## config.mk

```make
export PLATFORM = ihp-sg13g2
export DESIGN_NAME = uart_tx_scheduler
export DESIGN_NICKNAME = d
export VERILOG_FILES = /design/src/rtl/uart_tx_scheduler.sv
export SDC_FILE = /design/constraint.sdc
export NUM_CORES = 1
export LEC_CHECK = 0
export ABC_AREA = 1
export BUFFER_PORTS_ARGS = -buffer_cell sg13g2_buf_4
export CAP_MARGIN = 25
export CORE_MARGIN = 20
export CORE_UTILIZATION = 48
export CTS_CLUSTER_DIAMETER = 80
export CTS_CLUSTER_SIZE = 7
export DETAILED_ROUTE_END_ITERATION = 16
export PLACE_DENSITY = 0.87
export SLEW_MARGIN = 20
export SYNTH_ARGS = -nofsm -noshare
export SYNTH_HDL_FRONTEND = slang
export SYNTH_SLANG_ARGS = --single-unit
```

## constraint.sdc

```tcl
create_clock -name i_clk -period 1.8 [get_ports i_clk]
set_input_delay 0.09 -clock i_clk [delete_from_list [all_inputs] [get_ports i_clk]]
set_output_delay 0.09 -clock i_clk [all_outputs]
set_load 0.02 [all_outputs]
```

## src/rtl/uart_tx_scheduler.sv

```systemverilog
// Round-robin scheduler sharing one uartTX among N_REQ byte requesters:
// grants one requester, launches its frame, then waits for done or a timeout.
module uart_tx_scheduler #(
  parameter int unsigned N_REQ       = 4,
  parameter int unsigned DATA_W      = 8,
  parameter int unsigned TIMEOUT_CYC = 131072
) (
  input  logic                     i_clk,
  input  logic                     i_rst,
  input  logic [N_REQ-1:0]         i_req,
  input  logic [N_REQ*DATA_W-1:0]  i_data,
  output logic [N_REQ-1:0]         o_ack,
  output logic [$clog2(N_REQ)-1:0] o_grant_id,
  output logic                     o_tx_start,
  output logic [DATA_W-1:0]        o_tx_data,
  input  logic                     i_tx_busy,
  input  logic                     i_tx_done,
  output logic                     o_idle,
  output logic                     o_timeout
);
  localparam int unsigned ID_W  = $clog2(N_REQ);
  localparam int unsigned CNT_W = $clog2(TIMEOUT_CYC);

  typedef enum logic [1:0] {
    S_IDLE   = 2'd0,
    S_LAUNCH = 2'd1,
    S_WAIT   = 2'd2
  } state_e;

  state_e            state_q, state_d;
  logic [ID_W-1:0]   ptr_q, ptr_d;
  logic [ID_W-1:0]   grant_q, grant_d;
  logic [DATA_W-1:0] tx_data_q, tx_data_d;
  logic [CNT_W-1:0]  cnt_q, cnt_d;
  logic              timeout_q, timeout_d;

  logic              launch_c;
  logic              cnt_tc_c;
  logic [ID_W-1:0]   win_id_c;
  logic [DATA_W-1:0] win_byte_c;
  logic [ID_W-1:0]   hi_id, lo_id;
  logic              hi_found, lo_found;

  assign launch_c = (state_q == S_IDLE) && !i_tx_busy && (|i_req);
  assign cnt_tc_c = (cnt_q == CNT_W'(TIMEOUT_CYC - 1));

  // Winner: lowest set request at or above the pointer, else lowest overall.
  always_comb begin
    hi_found = 1'b0;
    lo_found = 1'b0;
    hi_id    = '0;
    lo_id    = '0;
    for (int unsigned k = 0; k < N_REQ; k++) begin
      if (i_req[k] && !lo_found) begin
        lo_found = 1'b1;
        lo_id    = ID_W'(k);
      end
      if (i_req[k] && !hi_found && (ID_W'(k) >= ptr_q)) begin
        hi_found = 1'b1;
        hi_id    = ID_W'(k);
      end
    end
    win_id_c = hi_found ? hi_id : lo_id;
  end

  always_comb begin
    win_byte_c = '0;
    for (int unsigned k = 0; k < N_REQ; k++) begin
      if (ID_W'(k) == win_id_c) win_byte_c = i_data[k*DATA_W +: DATA_W];
    end
  end

  always_ff @(posedge i_clk or negedge i_rst) begin
    if (!i_rst) state_q <= S_IDLE;
    else        state_q <= state_d;
  end

  always_comb begin
    state_d = state_q;
    case (state_q)
      S_IDLE:   if (launch_c) state_d = S_LAUNCH;
      S_LAUNCH: state_d = S_WAIT;
      S_WAIT:   if (i_tx_done || cnt_tc_c) state_d = S_IDLE;
      default:  state_d = S_IDLE;
    endcase
  end

  // Done wins over the terminal count; the counter stops at terminal count.
  always_comb begin
    ptr_d     = ptr_q;
    grant_d   = grant_q;
    tx_data_d = tx_data_q;
    cnt_d     = cnt_q;
    timeout_d = 1'b0;
    case (state_q)
      S_IDLE: begin
        if (launch_c) begin
          tx_data_d = win_byte_c;
          grant_d   = win_id_c;
          ptr_d     = (win_id_c == ID_W'(N_REQ - 1)) ? '0 : win_id_c + ID_W'(1);
        end
      end
      S_LAUNCH: cnt_d = '0;
      S_WAIT: begin
        if (!i_tx_done) begin
          if (cnt_tc_c) timeout_d = 1'b1;
          else          cnt_d     = cnt_q + CNT_W'(1);
        end
      end
      default: ;
    endcase
  end

  always_ff @(posedge i_clk or negedge i_rst) begin
    if (!i_rst) begin
      ptr_q     <= '0;
      grant_q   <= '0;
      tx_data_q <= '0;
      cnt_q     <= '0;
      timeout_q <= 1'b0;
    end else begin
      ptr_q     <= ptr_d;
      grant_q   <= grant_d;
      tx_data_q <= tx_data_d;
      cnt_q     <= cnt_d;
      timeout_q <= timeout_d;
    end
  end

  always_comb begin
    o_idle     = 1'b0;
    o_tx_start = 1'b0;
    o_ack      = '0;
    case (state_q)
      S_IDLE: o_idle = 1'b1;
      S_LAUNCH: begin
        o_tx_start = 1'b1;
        o_ack      = N_REQ'(1) << grant_q;
      end
      default: ;
    endcase
  end

  assign o_grant_id = grant_q;
  assign o_tx_data  = tx_data_q;
  assign o_timeout  = timeout_q;

endmodule

```

# --- After elaboration in Yosys (flattened, before gate mapping) ---
# Index checks and enable logic that the tools add are counted.
totals:
  register_bits: 32
  latchBits: 0
  mem_bits_rw: 0
  romBits: 0
  input_bits: 40
  output_inout_bits: 17
  elab_cells: 80
  mem_count: 0
classes:
  add_sub_neg: 2
  mul: 0
  div_mod_pow: 0
  order_cmp: 3
  n_eq_ne: 11
  shift: 1
  mux: 31
  bitwise: 0
  n_reduce_logical: 26
op_table:
  columns: ["cell", "count"]
  rows:
  - ["17-bit 2-to-1 mux", 2]
  - ["17-bit one-hot mux with 2 select lines", 1]
  - ["8-bit 2-to-1 mux", 4]
  - ["17-bit by 1-bit adder with 17-bit output (second input constant)", 1]
  - ["17-bit equality test (second input constant)", 1]
  - ["2-bit 2-to-1 mux", 8]
  - ["1-bit 2-to-1 mux", 14]
  - ["1-bit logical AND", 11]
  - ["2-bit != test (second input constant)", 4]
  - ["1-bit zero test", 7]
  - ["2-bit one-hot mux with 3 select lines", 1]
  - ["2-bit equality test (first input constant)", 2]
  - ["2-bit equality test (second input constant)", 2]
  - ["1-bit by 2-bit >= comparator with 1-bit output (first input constant)", 2]
  - ["2-bit zero test", 2]
  - ["4-bit 2-to-1 mux", 1]
  - ["2-bit AND reduction", 2]
  - ["4-bit OR reduction", 1]
  - ["1-bit by 2-bit << shifter with 4-bit output (first input constant)", 1]
  - ["3-bit AND reduction", 1]
  - ["2-bit by 1-bit adder with 2-bit output (second input constant)", 1]
  - ["1-bit by 2-bit equality test with 1-bit output (first input constant)", 1]
  - ["2-bit by 1-bit equality test with 1-bit output (second input constant)", 1]
  - ["2-bit >= comparator (first input constant)", 1]
  - ["2 further kinds", 2]

# --- Longest topological paths before layout ---
logic_depth:
  ltp_word: 20
  mapped_depth: 12
  depth_no_buf: 12

# --- Worst setup path before layout ---
# Ideal clock, no wire load.
synth_path:
  path_type: "reg-to-reg"
  start: "register cnt_q[0]"
  end: "register cnt_q[14]"
  setup_time_ns: 0.119
  arrival_time_ns: 1.611
  required_time_ns: 1.681
  setup_slack_ns: 0.069
  stages_incl_launch_ff: 13
  n_path_buf: 1
  synth_period_minus_slack_ns: 1.731
  path_cell_list: "dfrbpq_1 nand2_2 nor3_2 nand4_1 nor3_2 nand4_1 nor3_2 nand4_1 nand2_2 nand2_2 buf_4 nand2_1 nand2_1"
synth_via:
  elab_chain_cells: 4
  word_cells_on_any_way: 7
  classes_between: "add/sub: 1; eq/ne: 2; mux: 3; reduce/logical: 1"
synth_rtl:
  columns: ["item", "line", "text"]
  rows:
  - ["from (decl)", "34", "logic [CNT_W-1:0] cnt_q, cnt_d;"]
  - ["from (signal assigned)", "125", "cnt_q <= cnt_d;"]
  - ["17-bit by 1-bit adder with 17-bit output", "107", "else cnt_d = cnt_q + CNT_W'(1);"]
  - ["17-bit 2-to-1 mux", "106", "if (cnt_tc_c) timeout_d = 1'b1;"]
  - ["17-bit 2-to-1 mux", "105", "if (!i_tx_done) begin"]
  - ["17-bit one-hot mux with 2 select lines", "95", "case (state_q)"]
# Parallel ways exist; a longest one is shown, timed or not. The select of a mux whose other input is x is not followed.
# A chain may end at the register's enable or synchronous reset.

# --- Final worst setup path ---
layout_path:
  start: "register cnt_q[0]"
  end: "register cnt_q[15]"
# Same word-level chain as after synthesis.

==> results.yml <==
status:
  status: "complete, but fails checks"
  violations_in_the_final_reports: "setup timing"
clock_tree:
  cts_inserted_buffers: 9
  clock_latency_ns: 0.21
  clkTransAtPathRegs_ns: 0.04
  clock_tree.htree_level_count: 3
  clock_tree.root_cell: "sg13g2_buf_4"
  cts.sink_count: 32
  cts_hold_buffers: 0
  cts_tree: "built"
  ctsLongestPathBuffers: 2
hold_path:
  worstHoldPathType: "in2reg"
power:
  internal_power_w: 0.00174
  peak_vdd_ir_uv: 3900
  power_switching_w: 0.000689
  seq_power_share_pct: 51.9
  netSwitchingFraction_pct: 28.4
  clockPowerShare_pct: 14.0
  p_per_area_nw_per_um2: 544
  combinational_fraction_of_design_power_pct: 34.1
  power.leakage_nw: 164
die:
  core_area_sq_um: 6520
  fp.dieW_microns: 123
  n_tap_cell: 0
  placementRows: 21
  floorplan.die_area_sq_um: 15000
  floorplan.die.height_microns: 123
  num_io_pins: 57
  starting_density_pct: 50.3
placed_design:
  post-dp-hpwl_microns: 5720
  place_ws_ns: 0.0838
  placed_cells_incl_taps: 306
  finalWeightedCongestion: 0.529
  placement.io_buffers: 56
timing:
  pins_over_their_fanout_limit: 0
  drv_slew: 0
  final_min_period_over_clock_period_pct: 101
  setup-violations-final: 14
  hold-worst-slack_ns: 0.0441
  layout_min_cycle_time_ns: 1.82
  worst-slew-pin-transition_ns: 0.323
  fin_setup_tns_ns: -0.140
  post-route-worst-setup-slack_ns: -0.0176
  slew-limit-headroom_pct: 87.1
  finClkSkew_ns: 0.00398
  max_freq_mhz: 550
  hold_violations: 0
finish:
  final_layout_size_suffix_gt1_share_pct: 24.2
  final_cell_mix: "67 x sg13g2_buf_4, 40 x sg13g2_nand2_1, 32 x sg13g2_inv_1"
  mostFrequentLayoutCell: "sg13g2_buf_4"
  finalNonFillerCells: 326
  layout.nets: 368
  antenna_cells_inserted: 0
  syn_to_final_growth_pct: 36.0
detailed_routing:
  first_pass_iters: 4
  drc: 0
  drt-wirelength-per-cell_microns: 23.7
  detail_route.vias_per_cell: 5.94
  detail-route-antenna-nets: 0
  route.vias.total: 1935
  totalWireLength_microns: 7720
  drt-initial-drc-count: 97
worst_setup_path:
  reg2reg_to: "cnt_q[15]"
  timing.critical_path.from_type: "flip-flop"
  worst-setup-path-type: "reg2reg"
  cp_max_fo: 7
  worst_ep_arrival_time_ns: 1.92
  reg2reg_setup_slack_ns: -0.02
  setup.worst_path.start: "cnt_q[0]"
  crit-reg2reg-launch: "cnt_q[0]"
  worst_setup_path_endpoint: "cnt_q[15]"
  crit_required_ns: 1.90
  critical_path_end_type: "flip-flop"
  reg2reg_depth: 12
synthesis:
  mappedNetlistNets: 276
  synth.yosys.seq_area_share_pct: 47.8
  post_synth_instance_area_sq_um: 3280
  cells_after_synth: 236
  synth.lib_cells_used.distinct: 20
  synth-warning-count: 1
  synth-seq-cells: 32
  post_synth.cell_area_avg_sq_um: 13.9
global_routing:
  grt_pass1_vias: 1824
  grt_use_total_pct: 6.60
  antenna_found_initial: 0
  grt_pass1_wl_microns: 11300
  global_route.overflow_total: 0
  pin_count_of_the_biggest_net_entering_global_routing: 9
job:
  drv.max_cap_violation_count: 0
-- Yosys cell counts (all sizes together) --
cell / number / area, sq um
a21oi: 15 / 136
dfrbpq: 32 / 1570
nand3b: 1 / 12.7
nor4: 3 / 32.7
nand4: 3 / 32.7
buf: 7 / 59.9
o21ai: 3 / 27.2
a21o: 9 / 114
nor2: 27 / 196
nor3: 23 / 230
nand3: 18 / 163
a22oi: 16 / 174
nand2b: 1 / 9.07
nor2b: 2 / 18.1
nand2: 44 / 330
inv: 32 / 174
-- final cells by class --
type | count | area [sq um]
Fill cell | 304 | 2060
Sequential cell | 32 | 1570
Multi-Input combinational cell | 165 | 1490
Timing Repair Buffer | 88 | 1090
Inverter | 32 | 174
Clock buffer | 9 | 131
-- sequential cells by signal (all words and copies together) (netlist names) --
name        flops
cnt_q          17
o_tx_data       8
o_grant_id      2
ptr_q           2
state_q         2
o_timeout       1
-- power by group through the flow --
stage / clock, W / sequential [W] / combinational [W]
after floorplan: 0 / 0.00130 / 0.000370
after global placement: 0 / 0.00126 / 0.000754
after detailed placement: 0 / 0.00127 / 0.000768
after CTS: 0.000343 / 0.00126 / 0.000774
after global routing: 0.000370 / 0.00127 / 0.000908
final: 0.000339 / 0.00126 / 0.000828
-- worst min path at each step --
stage	start	cells after the start	slack, ns	endpoint
final	i_tx_busy	2	0.04	state_q[0]
after floorplan	i_tx_busy	1	0.18	state_q[0]
after CTS	i_tx_busy	2	0.04	state_q[0]
after detailed placement	i_tx_busy	2	0.27	state_q[0]
after global placement	i_tx_busy	2	0.27	state_q[0]
after global routing	i_tx_busy	2	0.03	state_q[0]
-- kinds of logic (layout without fill, tap and decap cells) --
group	Yosys count	after routing	share of synthesized area, %
AO/OA/AOI/OAI	43	43	13.8
flip-flops	32	32	47.8
AND/OR/NAND/NOR	122	122	31.3
buffers and inverters	39	129	7.14
-- critical path: stages, from the launching register on --
cell	delay [ns]
sg13g2_dfrbpq_2	0.20
sg13g2_nand2_2	0.08
sg13g2_nor3_2	0.15
sg13g2_nand4_1	0.19
sg13g2_nor3_2	0.13
sg13g2_nand4_1	0.17
sg13g2_nor3_2	0.18
sg13g2_nand4_1	0.18
sg13g2_nand2_2	0.10
sg13g2_nand2_2	0.12
sg13g2_buf_4	0.12
sg13g2_nand2_1	0.04
sg13g2_nand2_1	0.04
-- per-stage QoR --
stage / util (%) / total power (W) / instance area [sq um]
detailed placement: 64.3 / 0.00203 / 4190
finish: 68.4 / 0.00243 / 4460
floorplan: - / 0.00167 / 3280
global route: 68.4 / 0.00255 / 4460
global placement: 64.3 / 0.00201 / 4190
CTS: 66.3 / 0.00237 / 4320
-- what timing repair did --
action,4_1_cts,5_1_grt
setup buffers,0,11
setup endpoints to repair,0,16
gates resized for setup,0,12
-- metal layers --
layer / GRT usage (%) / up-vias / routed length [microns]
Metal1: - / 1000 / -
Metal2: 19.6 / 871 / 4610
Metal3: 8.34 / 62 / 2670
Metal4: 0 / 2 / 407
Metal5: 0 / - / 29
Power figures use the tool's default switching activity.
